==> src/rtl/approx_adder_pipe.sv <==
`default_nettype none
//============================================================================
// Module  : approx_adder_pipe
// Purpose : Two-stage pipelined approximate adder. The low LOW_BITS sum bits
//           come from a rank-RANK compressor (factors f[k]) expanded through
//           basis H. The high part adds the upper operand bits plus a
//           predicted carry. 'exact' bypasses the approximation per
//           transaction.
// Ports   : clk, rst            - clock, synchronous active-high reset
//           in_valid/in_ready   - operand handshake (a, b, cin, exact)
//           out_valid/out_ready - result handshake (sum, WIDTH+1 bits)
//           err_clr/err_cnt     - mismatch counter clear / saturating count
// Options : APPROX_ERR_MON_EN   - builds the exact-sum error monitor; when
//                                 undefined err_cnt is tied to 0 and
//                                 err_clr is ignored.
// Revision: 1.0 - initial release
//============================================================================
module approx_adder_pipe #(
    parameter int WIDTH    = 32,
    parameter int LOW_BITS = 5,
    parameter int RANK     = 1,
    parameter logic [RANK*LOW_BITS-1:0] MA = '1,
    parameter logic [RANK*LOW_BITS-1:0] MB = '1,
    parameter logic [RANK-1:0]          MC = '1,
    parameter logic [RANK*LOW_BITS-1:0] H  = '1
) (
    input  logic             clk,
    input  logic             rst,
    input  logic             in_valid,
    output logic             in_ready,
    input  logic [WIDTH-1:0] a,
    input  logic [WIDTH-1:0] b,
    input  logic             cin,
    input  logic             exact,
    output logic             out_valid,
    input  logic             out_ready,
    output logic [WIDTH:0]   sum,
    input  logic             err_clr,
    output logic [15:0]      err_cnt
);
    localparam int c_HI_W = WIDTH - LOW_BITS;

    // ------------------------------------------------------------------
    // Stage-1 input logic
    // ------------------------------------------------------------------
    logic [RANK-1:0]   w_f;
    logic [LOW_BITS:0] w_lo_exact;
    logic              w_carry;

    for (genvar k = 0; k < RANK; k++) begin : g_factor
        assign w_f[k] = ~((^(a[LOW_BITS-1:0] & MA[k*LOW_BITS +: LOW_BITS])) ^
                          (^(b[LOW_BITS-1:0] & MB[k*LOW_BITS +: LOW_BITS])) ^
                          (cin & MC[k]));
    end

    assign w_lo_exact = {1'b0, a[LOW_BITS-1:0]} + {1'b0, b[LOW_BITS-1:0]} +
                        {{LOW_BITS{1'b0}}, cin};

    // Exact transactions reuse the carry slot for the true low-part carry, so
    // the stage-2 adder yields a+b+cin without a second full-width adder.
    assign w_carry = exact ? w_lo_exact[LOW_BITS] : (a[LOW_BITS-1] & b[LOW_BITS-1]);

    // ------------------------------------------------------------------
    // Registers
    // ------------------------------------------------------------------
    logic              r_s1_valid_q, w_s1_valid_d;
    logic              r_s2_valid_q, w_s2_valid_d;
    logic [WIDTH:0]    r_sum_q,      w_sum_d;
    logic [RANK-1:0]   r_s1_f_q,     w_s1_f_d;
    logic [c_HI_W-1:0] r_s1_ah_q,    w_s1_ah_d;
    logic [c_HI_W-1:0] r_s1_bh_q,    w_s1_bh_d;
    logic              r_s1_carry_q, w_s1_carry_d;
    logic              r_s1_exact_q, w_s1_exact_d;
    logic [LOW_BITS-1:0] r_s1_xlo_q, w_s1_xlo_d;

    logic w_s1_load, w_s2_load, w_s1_take, w_s2_take;

    // Handshake: S2 frees up when empty or draining; S1 when empty or moving on.
    always_comb begin
        w_s2_load    = ~r_s2_valid_q | out_ready;
        w_s1_load    = ~r_s1_valid_q | w_s2_load;
        w_s1_take    = w_s1_load & in_valid;
        w_s2_take    = w_s2_load & r_s1_valid_q;
        w_s1_valid_d = w_s1_load ? in_valid : r_s1_valid_q;
        w_s2_valid_d = w_s2_load ? r_s1_valid_q : r_s2_valid_q;
    end

    assign in_ready  = w_s1_load;
    assign out_valid = r_s2_valid_q;
    assign sum       = r_sum_q;

    always_comb begin
        w_s1_f_d     = r_s1_f_q;
        w_s1_ah_d    = r_s1_ah_q;
        w_s1_bh_d    = r_s1_bh_q;
        w_s1_carry_d = r_s1_carry_q;
        w_s1_exact_d = r_s1_exact_q;
        w_s1_xlo_d   = r_s1_xlo_q;
        if (w_s1_take) begin
            w_s1_f_d     = w_f;
            w_s1_ah_d    = a[WIDTH-1:LOW_BITS];
            w_s1_bh_d    = b[WIDTH-1:LOW_BITS];
            w_s1_carry_d = w_carry;
            w_s1_exact_d = exact;
            w_s1_xlo_d   = w_lo_exact[LOW_BITS-1:0];
        end
    end

    // ------------------------------------------------------------------
    // Stage-2 logic: expansion of factors and high-part addition
    // ------------------------------------------------------------------
    logic [LOW_BITS-1:0] w_lo_approx;
    logic [c_HI_W:0]     w_high;
    logic [WIDTH:0]      w_sum_new;

    always_comb begin
        w_lo_approx = '0;
        for (int k = 0; k < RANK; k++) begin
            w_lo_approx = w_lo_approx |
                          ({LOW_BITS{r_s1_f_q[k]}} & H[k*LOW_BITS +: LOW_BITS]);
        end
        w_high    = {1'b0, r_s1_ah_q} + {1'b0, r_s1_bh_q} + {{c_HI_W{1'b0}}, r_s1_carry_q};
        w_sum_new = {w_high, (r_s1_exact_q ? r_s1_xlo_q : w_lo_approx)};
        w_sum_d   = w_s2_take ? w_sum_new : r_sum_q;
    end

    always_ff @(posedge clk) begin
        if (rst) begin
            r_s1_valid_q <= 1'b0;
            r_s2_valid_q <= 1'b0;
            r_sum_q      <= '0;
        end else begin
            r_s1_valid_q <= w_s1_valid_d;
            r_s2_valid_q <= w_s2_valid_d;
            r_sum_q      <= w_sum_d;
        end
    end

    // Stage-1 payload only matters while r_s1_valid_q is set.
    always_ff @(posedge clk) begin
        r_s1_f_q     <= w_s1_f_d;
        r_s1_ah_q    <= w_s1_ah_d;
        r_s1_bh_q    <= w_s1_bh_d;
        r_s1_carry_q <= w_s1_carry_d;
        r_s1_exact_q <= w_s1_exact_d;
        r_s1_xlo_q   <= w_s1_xlo_d;
    end

    // ------------------------------------------------------------------
    // Error monitor
    // ------------------------------------------------------------------
`ifdef APPROX_ERR_MON_EN
    logic [WIDTH:0] r_s1_xsum_q, w_s1_xsum_d;
    logic           r_s2_mis_q,  w_s2_mis_d;
    logic [15:0]    r_err_cnt_q, w_err_cnt_d;

    always_comb begin
        w_s1_xsum_d = r_s1_xsum_q;
        if (w_s1_take) begin
            w_s1_xsum_d = {1'b0, a} + {1'b0, b} + {{WIDTH{1'b0}}, cin};
        end
        w_s2_mis_d = r_s2_mis_q;
        if (w_s2_take) begin
            w_s2_mis_d = (w_sum_new != r_s1_xsum_q);
        end
        // Clear wins over a coincident increment.
        w_err_cnt_d = r_err_cnt_q;
        if (err_clr) begin
            w_err_cnt_d = '0;
        end else if (r_s2_valid_q && out_ready && r_s2_mis_q && (r_err_cnt_q != 16'hFFFF)) begin
            w_err_cnt_d = r_err_cnt_q + 16'd1;
        end
    end

    always_ff @(posedge clk) begin
        r_s1_xsum_q <= w_s1_xsum_d;
    end

    always_ff @(posedge clk) begin
        if (rst) begin
            r_s2_mis_q  <= 1'b0;
            r_err_cnt_q <= '0;
        end else begin
            r_s2_mis_q  <= w_s2_mis_d;
            r_err_cnt_q <= w_err_cnt_d;
        end
    end

    assign err_cnt = r_err_cnt_q;
`else
    logic w_unused_err_clr;
    assign w_unused_err_clr = err_clr;
    assign err_cnt          = 16'd0;
`endif

endmodule
`default_nettype wire

==> config.mk <==
export PLATFORM = ihp-sg13g2
export DESIGN_NAME = approx_adder_pipe
export DESIGN_NICKNAME = d
export VERILOG_FILES = /design/src/rtl/approx_adder_pipe.sv
export SDC_FILE = /design/constraint.sdc
export NUM_CORES = 1
export LEC_CHECK = 0
export BUFFER_PORTS_ARGS = -buffer_cell sg13g2_buf_2
export CAP_MARGIN = 15
export CORE_MARGIN = 20
export CORE_UTILIZATION = 55
export DETAILED_ROUTE_END_ITERATION = 8
export PLACE_DENSITY = 0.91
export SYNTH_ARGS = -nofsm -noshare
export SYNTH_HDL_FRONTEND = slang
export SYNTH_SLANG_ARGS = --single-unit
export TNS_END_PERCENT = 30
==> constraint.sdc <==
create_clock -name clk -period 2.4 [get_ports clk]
set_input_delay 0.12 -clock clk [delete_from_list [all_inputs] [get_ports clk]]
set_output_delay 0.12 -clock clk [all_outputs]
set_load 0.01 [all_outputs]
After elaboration in Yosys (flattened, before gate mapping) --
Cells that the tools add are included.
Storage, ports and cells: register bits 97, input bits 71, output and inout port bits 51
Operators by class: $add $sub $neg 4, mux-type cells 2, bitwise operators 10, reduce and logical (&&, ||, !) cells 2
Operators by type and width (number):
- adder 27 x 27 -> 28 bit | 1
- adder 28 x 1 -> 28 bit | 1
- XOR reduction 5 bit | 2
- adder 5 x 5 -> 6 bit | 1
- adder 6 x 1 -> 6 bit | 1
- two-way mux 5 bit | 1
- bitwise AND 1 bit | 3
- inverter 1 bit | 3
- bitwise OR 1 bit | 2
- bitwise XOR 1 bit | 2
- two-way mux 1 bit | 1

Logic depth before layout (Yosys ltp) --
Gate-level depths: netlist of run 1.
depth in word-level cells 4, depth in mapped cells 12

Worst setup path after synthesis of run 1 --
OpenSTA, ideal clock, no wires.
kind register to register, start point reg r_s1_ah_q[19], end point reg r_sum_q[30], in the netlist sum[30], setup time 126 ps, arrival time 1407 ps, required time 2274 ps, path slack 867 ps, stages on the path, launching flop included 11, buffers on the path 1, path through dfrbpq_1 -> buf_16 -> xnor2_1 -> nor3_2 -> nand4_1 -> nor4_2 -> o21ai_1 -> or2_1 -> a221oi_1 -> nand4_1 -> a21oi_1
Between the ends: cells in the longest elaborated chain, start to end 2
RTL lines:
- start: declaration | RTL line 70 | logic [c_HI_W-1:0] r_s1_ah_q, w_s1_ah_d;
- start signal: assignment | RTL line 142 | r_s1_ah_q <= w_s1_ah_d;
- adder 27 x 27 -> 28 bit | RTL line 122 | w_high = {1'b0, r_s1_ah_q} + {1'b0, r_s1_bh_q} + {{c_HI_W{1'b0}}, r_s1_carry_q};
- adder 28 x 1 -> 28 bit | RTL line 122
- end signal: assignment | RTL line 135 | r_sum_q <= w_sum_d;
- end: declaration | RTL line 68 | logic [WIDTH:0] r_sum_q, w_sum_d;
No other way between the ends. A chain may end at the register's enable or synchronous reset.

Worst setup path in the final report of run 1 --
start point reg r_s1_bh_q[0], end point reg r_sum_q[30], in the netlist sum[30]
Between the ends: cells in the longest elaborated chain, start to end 2
RTL lines:
- start: declaration | RTL line 71 | logic [c_HI_W-1:0] r_s1_bh_q, w_s1_bh_d;
- start signal: assignment | RTL line 143 | r_s1_bh_q <= w_s1_bh_d;
- adder 27 x 27 -> 28 bit | RTL line 122
- adder 28 x 1 -> 28 bit | RTL line 122
No other way between the ends.

==> metrics, run 1 <==
status finished with violations; failing checks max-fanout violations; root buf cell buf_8; Max Buffers Root-to-Sink 2; TritonCTS Buffers 17; Final nets 961; Switch Pwr 0.00105 W; DR WL/cell 22.9 µm; I/O Buffers 104; Avg Inst Size Synth 16.4 µm²; hold path startpoint b[27]; first-pass GRT wire length 32400 µm; Flop pwr share 0.517; clock slew at reported path FFs 0.03 ns; leakage power total 453 nW; Synth warnings 1; Metal3 Wirelength 8640 µm; combinational fraction of design power 0.170; worst reg2reg startpoint r_s1_bh_q[0]; Net Sw Frac 0.217; most common cell in the netlist dfrbpq_1; Setup crit start kind flip-flop; Final Hold Viols 0; reg2reg setup slack 0.49 ns; Worst-Margin Slew 0.401 ns; vias after detailed routing 4904; cell area after synthesis 0.0108 mm²; CP Class flip-flop to flip-flop; drt first pass iters 4; Detailed Place HPWL 16100 µm; post-synthesis sequential area ratio 0.439; synth top area cells dfrbpq_1, mux2_1, xnor2_1; Cells after Synth 662; clock share of power 0.313; MaxCap Viol Count 0; FF/Latch Area 0.00475 mm²; Tapcells 0; worst hold stages 2; Reg-to-Reg End sum[30]; RSZ-0062 raised after global routing false; Metal4 Routed Length 762 µm; routed wire length 20700 µm; Setup Skew 0.00595 ns; nature of the critical path endpoint flip-flop; share of cells above drive strength 1 0.141; VDD IR max 5.38 mV; Synth top cells by count dfrbpq_1, nand2_1, a21oi_1, mux2_1, nor2_1; IO Count 122; Final setup viols 0; Hold WS 0.0173 ns; Min-Delay Endpoint r_s1_bh_q[22]; worst path arrival time 2.07 ns; Max Fclk 0.524 GHz; placer congestion estimate 0.534; flops & latches, synth 97; pins over their fanout limit 1; Filler cells 890; core area 0.0191 mm²; grt total ovfl 0; Multi-input gate area 0.00516 mm²; largest net degree at the start of global routing 17; pwr dens 364 mW/mm²; crit path time final 1.91 ns; Yosys top cell area share 0.439; gr usage total 0.0858; area delta synth->final 22.6%; vias in the first global route 4938; post-synth cell types 38; min-delay worst type primary input to flip-flop; TNS Setup 0 ns; die height 180 µm; H-tree depth 4; antenna violations before repair 0; initial core utilization 0.568; width of the die 180 µm; Cell Int Power 0.00379 W; Critical Path RT 2.56 ns; max_slew headroom 0.840; Worst-Skew Late Latency 0.29 ns; Iteration-0 DRC Markers 249; pins over their slew limit 0; CP Max Fanout 6; Tcrit/Tclk final 0.796; Post-CTS Setup Inserts 0; Clock Sink Count 97; FP Rows 36; residual DRC count 0; Most used DFF post-synth dfrbpq_1; TritonCTS clock tree done; FF-to-FF path depth 9; antenna-violating nets left 0; WL Metal2 11300 µm; Vias/cell 5.43; die area 0.0325 mm²; ant diodes 0; Yosys top cell by area dfrbpq_1
-- worst max path at each step --
stage | end | from | slack, ns
floorplan | sum[30] | r_s1_ah_q[19] | 0.87
global placement | sum[30] | r_s1_bh_q[0] | 0.62
detailed placement | sum[30] | r_s1_bh_q[0] | 0.53
CTS | sum[30] | r_s1_bh_q[0] | 0.51
global route | sum[30] | r_s1_bh_q[0] | 0.32
finish | sum[30] | r_s1_bh_q[0] | 0.49
-- per-layer routing --
layer   share of wire  global-route usage
Metal4          0.037             0.00302
Metal2           0.55               0.224
Metal3           0.42               0.128
Metal5              0                   0
-- logic make-up after synthesis --
group / count (synthesis) / synth area share
simple gates: 231 / 0.184
compound gates: 127 / 0.115
flops: 97 / 0.439
buf+inv: 88 / 0.0842
mux: 59 / 0.0991
xor+xnor: 58 / 0.0777
other cells: 2 / 0.00134
-- worst max-delay path, cell delays in order (launching register included) --
cell and delay [ns]:
dfrbpq_1 0.21, o21ai_1 0.13, nand3_1 0.13, a21o_1 0.19
a21o_1 0.22, a221oi_1 0.38, or2_1 0.19, mux2_2 0.12
nand4_1 0.11, a21oi_1 0.10
-- metrics by stage --
step / worst slack (ns) / power [W] / instance area [µm²] / cells / utilization
floorplan: 0.867 / 0.00314 / 11600 / 773 / -
global placement: 0.617 / 0.00327 / 12000 / 846 / 0.632
detailed placement: 0.530 / 0.00330 / 12000 / 846 / 0.632
CTS: 0.509 / 0.00485 / 13100 / 893 / 0.688
global route: 0.316 / 0.00503 / 13300 / 903 / 0.697
finish: 0.490 / 0.00484 / 13300 / 903 / 0.697
-- cells in the final DEF (no fill, tap or decap), drive strengths merged --
master and n:
a221oi 7, mux2 59, or3 4, nand3 27
tielo 16, or2 17, o21ai 45, nor3 28
buf 156, tiehi 97, dfrbpq 97, nor2b 7
a21oi 58, nor2 54, nand2b 4, xnor2 44
and2 7, xor2 14, and4 1, and3 6
dlygate4sd3 25, nand3b 2, a22oi 5, nand4 8
nor4 4, or4 2, a21o 12, inv 37
nand2 60
-- power by group through the flow --
stage,clock network [W],logic (W),registers [W]
2_1_floorplan,0,0.000669,0.00248
3_3_place_gp,0,0.000756,0.00251
3_5_place_dp,0,0.000781,0.00252
4_1_cts,0.00155,0.000806,0.00250
5_1_grt,0.00160,0.000910,0.00252
6_report,0.00152,0.000823,0.00250
-- sequential cells by signal, indices dropped and copies added (netlist names) --
signal        count
r_s1_exact_q      1
r_s1_bh_q        27
r_s1_f_q          1
r_s1_carry_q      1
r_s1_valid_q      1
sum              33
r_s1_ah_q        27
r_s1_xlo_q        5
out_valid         1
-- final cells by class --
class,instances,area share
inverter,22,0.00901
sequential,97,0.358
multi-input combinational,475,0.388
tie,113,0.0617
timing repair buffer,164,0.121
clock buffer,17,0.0564
clock inverter,15,0.00615
-- timing repair --
item                      CTS  global route
hold buffers               15            10
hold endpoints to repair   15            10
gates resized for setup     0             0
No activity file was read; power rests on OpenSTA's default activity.
==> run 2: changes to the inputs <==
==> constraint.sdc (replaced) <==
create_clock -name clk -period 1.9 [get_ports clk]
set_input_delay 0.095 -clock clk [delete_from_list [all_inputs] [get_ports clk]]
set_output_delay 0.095 -clock clk [all_outputs]
set_load 0.01 [all_outputs]
==> run 2 against run 1 <==
- the flow still finishes with violations (max-fanout violations)
- clock power increased by 26%
- clock-buffer cell count is the same
- total power rose by 27%
- wire length grew 2.9%
- setup slack got worse by 0.33 ns
- sequential power rose by 26%
- die area is the same
- sequential cell count unchanged
- critical path depth grew 1
- critical path type unchanged
==> metrics, run 2 (same netlist as run 1, synthesis figures left out) <==
worst hold stages 2; Reg-to-Reg End sum[23]; Worst-Skew Late Latency 0.29 ns; pins over their fanout limit 1; Iteration-0 DRC Markers 174; Final nets 1002; H-tree depth 4; FP Rows 36; RSZ-0062 raised after global routing false; width of the die 180 µm; Setup Skew 0.00483 ns; Final setup viols 0; WL Metal2 11800 µm; root buf cell buf_8; crit path cell chain nor2_1 > nor3_1 > a21o_1 > a21o_2 > buf_1 > nand3_1 > a221oi_1 > nor3_1 > nand3b_1 > a21oi_1; Critical Path RT 2.07 ns; most frequent cell on the critical path nor3_1; drt first pass iters 5; I/O Buffers 104; residual DRC count 0; Total Power 0.00616 W; pins over their slew limit 0; placer congestion estimate 0.540; MaxCap Viol Count 0; PnR worst setup slack 0.157 ns; Max Fclk 0.574 GHz; routed wire length 21300 µm; area delta synth->final 27.8%; FF-to-FF path depth 10; TNS Setup 0 ns; Crit-path slowest cell dfrbpq_1; reg2reg setup slack 0.16 ns; crit path time final 1.74 ns; Worst-Margin Slew 0.267 ns; worst path arrival time 1.91 ns; antenna-violating nets left 0; initial core utilization 0.568; TritonCTS Buffers 17; largest net degree at the start of global routing 17; max_slew headroom 0.893; Detailed Place HPWL 16000 µm; hold path startpoint exact; Multi-input gate area 0.00516 mm²; nature of the critical path endpoint flip-flop; Non-Filler Instances 944; vias after detailed routing 5074; IO Count 122; Metal3 Wirelength 8530 µm; status finished with violations; die area 0.0325 mm²; vias in the first global route 5216; VDD IR max 6.10 mV; Tapcells 0; Max Buffers Root-to-Sink 2; leakage power total 431 nW; TritonCTS clock tree done; FF/Latch Area 0.00475 mm²; die height 180 µm; pwr dens 445 mW/mm²; core area 0.0191 mm²; Buf/Inv on CP 1; clock slew at reported path FFs 0.03 ns; Vias/cell 5.38; antenna violations before repair 0; slowest stage delay, CP 0.24 ns; pre-CTS setup slack 0.136 ns; commonest non-fill, non-tap cell in the layout buf_2; DR WL/cell 22.6 µm; Final Hold Viols 0; first-pass GRT wire length 33700 µm; min-delay worst type primary input to flip-flop; Hold WS 0.0157 ns; gr usage total 0.0896; cell family with most CP delay compound AO/OA/AOI/OAI gates; Setup crit start kind flip-flop; CP Class flip-flop to flip-flop; grt total ovfl 0; dpl cells 858; max FFs per register 33; share of cells above drive strength 1 0.139; worst reg2reg startpoint r_s1_ah_q[2]; CP Max Fanout 7; failing checks max-fanout violations; most frequent cells in the layout buf_2, dfrbpq_1, tiehi, nand2_1, a21oi_1; Tcrit/Tclk final 0.917; Metal4 Routed Length 962 µm; Min-Delay Endpoint r_s1_exact_q; Clock Sink Count 97; Filler cells 846; ant diodes 0
run 2: layer usage:
metal / GRT usage / part of all wire
Metal4: 0.00480 / 0.045
Metal3: 0.128 / 0.40
Metal2: 0.240 / 0.55
Metal5: 0 / 0.00066
run 2: layout make-up:
| type | count | area share |
|---|---|---|
| multi-input combinational | 475 | 0.372 |
| tie | 113 | 0.0592 |
| inverter | 22 | 0.00864 |
| clock buffer | 17 | 0.0541 |
| sequential | 97 | 0.343 |
| clock inverter | 15 | 0.00589 |
| timing repair buffer | 205 | 0.157 |
run 2: how the worst max path moves through the flow:
stage             startpoint  endpoint  slack, ns  cells after the start
6_report        r_s1_ah_q[2]   sum[23]       0.16                     10
2_1_floorplan  r_s1_ah_q[19]   sum[30]       0.37                     10
5_1_grt         r_s1_ah_q[2]   sum[23]      0.006                     10
4_1_cts         r_s1_ah_q[2]   sum[23]       0.12                     10
3_5_place_dp    r_s1_ah_q[2]   sum[23]       0.14                     10
3_3_place_gp    r_s1_ah_q[2]   sum[23]       0.21                     10
run 2: where the power goes:
| part | switching [W] | total (W) | internal [W] |
|---|---|---|---|
| combinational | 0.000567 | 0.00110 | 0.000531 |
| sequential | 0.000139 | 0.00315 | 0.00302 |
| clock | 0.000627 | 0.00191 | 0.00128 |
run 2: repair_timing:
| item | 4_1_cts | 5_1_grt |
|---|---|---|
| setup endpoints to repair | 0 | 7 |
| hold buffers | 54 | 0 |
| setup buffers | 0 | 0 |
| resized for setup | 0 | 1 |
| hold endpoints to repair | 56 | 0 |
run 2: through the flow:
stage                     instance area, µm²  utilization
after global routing                   13900        0.726
after global placement                 12100        0.636
after detailed placement               12100        0.636
after CTS                              13900        0.726
final                                  13900        0.726
after floorplan                        11600            -
==> run 3: changes to the inputs <==
--- a/config.mk
+++ b/config.mk
@@ -10,7 +10,7 @@
 export CORE_MARGIN = 20
 export CORE_UTILIZATION = 55
 export DETAILED_ROUTE_END_ITERATION = 8
-export PLACE_DENSITY = 0.91
+export PLACE_DENSITY = 0.82
 export SYNTH_ARGS = -nofsm -noshare
 export SYNTH_HDL_FRONTEND = slang
 export SYNTH_SLANG_ARGS = --single-unit
==> run 3 against run 2 <==
- the flow still finishes with violations (max-fanout violations)
- total power increased by 0.55%
- highest routed layer is now Metal4
- non-clock buffer count is the same
- die area unchanged
- final cell count is the same
- utilization grew 0.20 points
- clock-buffer cell count stayed put
- register-to-register slack lost 0.02 ns
- sequential power about the same
- clock power about the same
- final area rose by 0.28%
- largest power group unchanged
==> metrics, run 3 (same netlist as run 1, synthesis figures left out) <==
Iteration-0 DRC Markers 231; min-delay worst type primary input to flip-flop; die height 180 µm; share of cells above drive strength 1 0.139; Setup crit start kind flip-flop; status finished with violations; Switch Pwr 0.00136 W; most frequent cells in the layout buf_2, dfrbpq_1, tiehi, nand2_1, a21oi_1; Detailed Place HPWL 16700 µm; Final nets 1002; antenna violations before repair 0; root buf cell buf_8; Flop pwr share 0.509; H-tree depth 4; Tapcells 0; Worst-Skew Late Latency 0.30 ns; max_slew headroom 0.894; Vias/cell 5.53; ant diodes 0; Clock Sink Count 97; routed wire length 21500 µm; dpl cell area 0.0121 mm²; initial core utilization 0.568; IO Count 122; leakage power total 433 nW; core area 0.0191 mm²; antenna-violating nets left 0; failing checks max-fanout violations; fin area 0.0139 mm²; pins over their slew limit 0; max FFs per register 33; pwr dens 446 mW/mm²; DR WL/cell 22.8 µm; placer congestion estimate 0.541; grt total ovfl 0; combinational fraction of design power 0.180; MaxCap Viol Count 0; CP Class flip-flop to flip-flop; pins over their fanout limit 1; Max Buffers Root-to-Sink 2; Critical Path RT 2.07 ns; Cell Int Power 0.00484 W; drt first pass iters 4; area delta synth->final 28.2%; die area 0.0325 mm²; Tcrit/Tclk final 0.928; vias in the first global route 5346; Max Fclk 0.567 GHz; largest net degree at the start of global routing 17; Setup Skew 0.00566 ns; clock slew at reported path FFs 0.03 ns; Worst-Margin Slew 0.266 ns; residual DRC count 0; Final Hold Viols 0; VDD IR max 8.84 mV; I/O Buffers 104; Final setup viols 0; vias after detailed routing 5221; first-pass GRT wire length 34400 µm; width of the die 180 µm; nature of the critical path endpoint flip-flop; Filler cells 814; reg2reg setup slack 0.14 ns; gr usage total 0.0899; CP Max Fanout 7; commonest non-fill, non-tap cell in the layout buf_2; TritonCTS clock tree done; FP Rows 36; worst path arrival time 1.93 ns; TritonCTS Buffers 17; fin util 0.728; Net Sw Frac 0.219; crit path time final 1.76 ns; clock share of power 0.311
-- run 3: worst max-delay path, cell delays in order, from the launching register on --
cell	delay [ns]
dfrbpq_1	0.24
xnor2_1	0.15
nor4_1	0.24
a21o_2	0.24
a221oi_1	0.10
buf_2	0.12
or2_1	0.13
a221oi_1	0.16
nand4_1	0.15
a21oi_1	0.10
-- run 3: per-layer routing --
metal   GRT usage  up-vias  wire [µm]  share of wire
Metal1          -     2757          -              -
Metal2      0.241     2292      11900           0.55
Metal3      0.131      172       8690           0.40
Metal4    0.00151        0        958          0.044
Metal5          0        -          0              0
-- run 3: layout make-up --
type / instances / area [µm²] / area share
repair buffers: 205 / 2210 / 0.159
clock buffers: 17 / 749 / 0.0539
flip-flops and latches: 97 / 4750 / 0.342
clock inverters: 15 / 81.6 / 0.00588
inverters: 22 / 120 / 0.00862
tie cells: 113 / 820 / 0.0590
multi-input cells: 475 / 5160 / 0.371
-- run 3: final timing paths --
| check | endpoint | depth (start not counted) | startpoint |
|---|---|---|---|
| hold / removal | r_s1_bh_q[4] | 2 | b[9] |
| setup reg to reg | sum[30] | 9 | r_s1_ah_q[6] |
| setup / recovery | sum[30] | 9 | r_s1_ah_q[6] |
| hold reg to reg | r_s1_xlo_q[4] | 2 | r_s1_xlo_q[4] |
-- run 3: metrics by stage --
step	std cells	hold WS [ns]	setup TNS (ns)	setup WS [ns]	power [W]
2_1_floorplan	773	0.194	0	0.367	0.00397
3_3_place_gp	851	0.261	0	0.158	0.00413
3_5_place_dp	851	0.264	0	0.0659	0.00419
5_1_grt	944	0.000366	-0.00493	-0.00493	0.00644
4_1_cts	939	0.00410	0	0.0488	0.00620
6_report	944	0.0140	0	0.136	0.00620
-- run 3: power by group through the flow --
stage | registers [W] | clock network, W | logic [W]
after CTS | 0.00316 | 0.00196 | 0.00109
after detailed placement | 0.00318 | 0 | 0.00101
after global placement | 0.00316 | 0 | 0.000968
after floorplan | 0.00313 | 0 | 0.000845
after global routing | 0.00318 | 0.00204 | 0.00123
final | 0.00315 | 0.00193 | 0.00111
-- run 3: repair_timing --
action                                 4_1_cts  5_1_grt
setup endpoints to repair                    0        3
hold buffers                                56        0
endpoints found under the hold margin       59        0
gates resized for setup                      0        1
setup buffers                                0        5
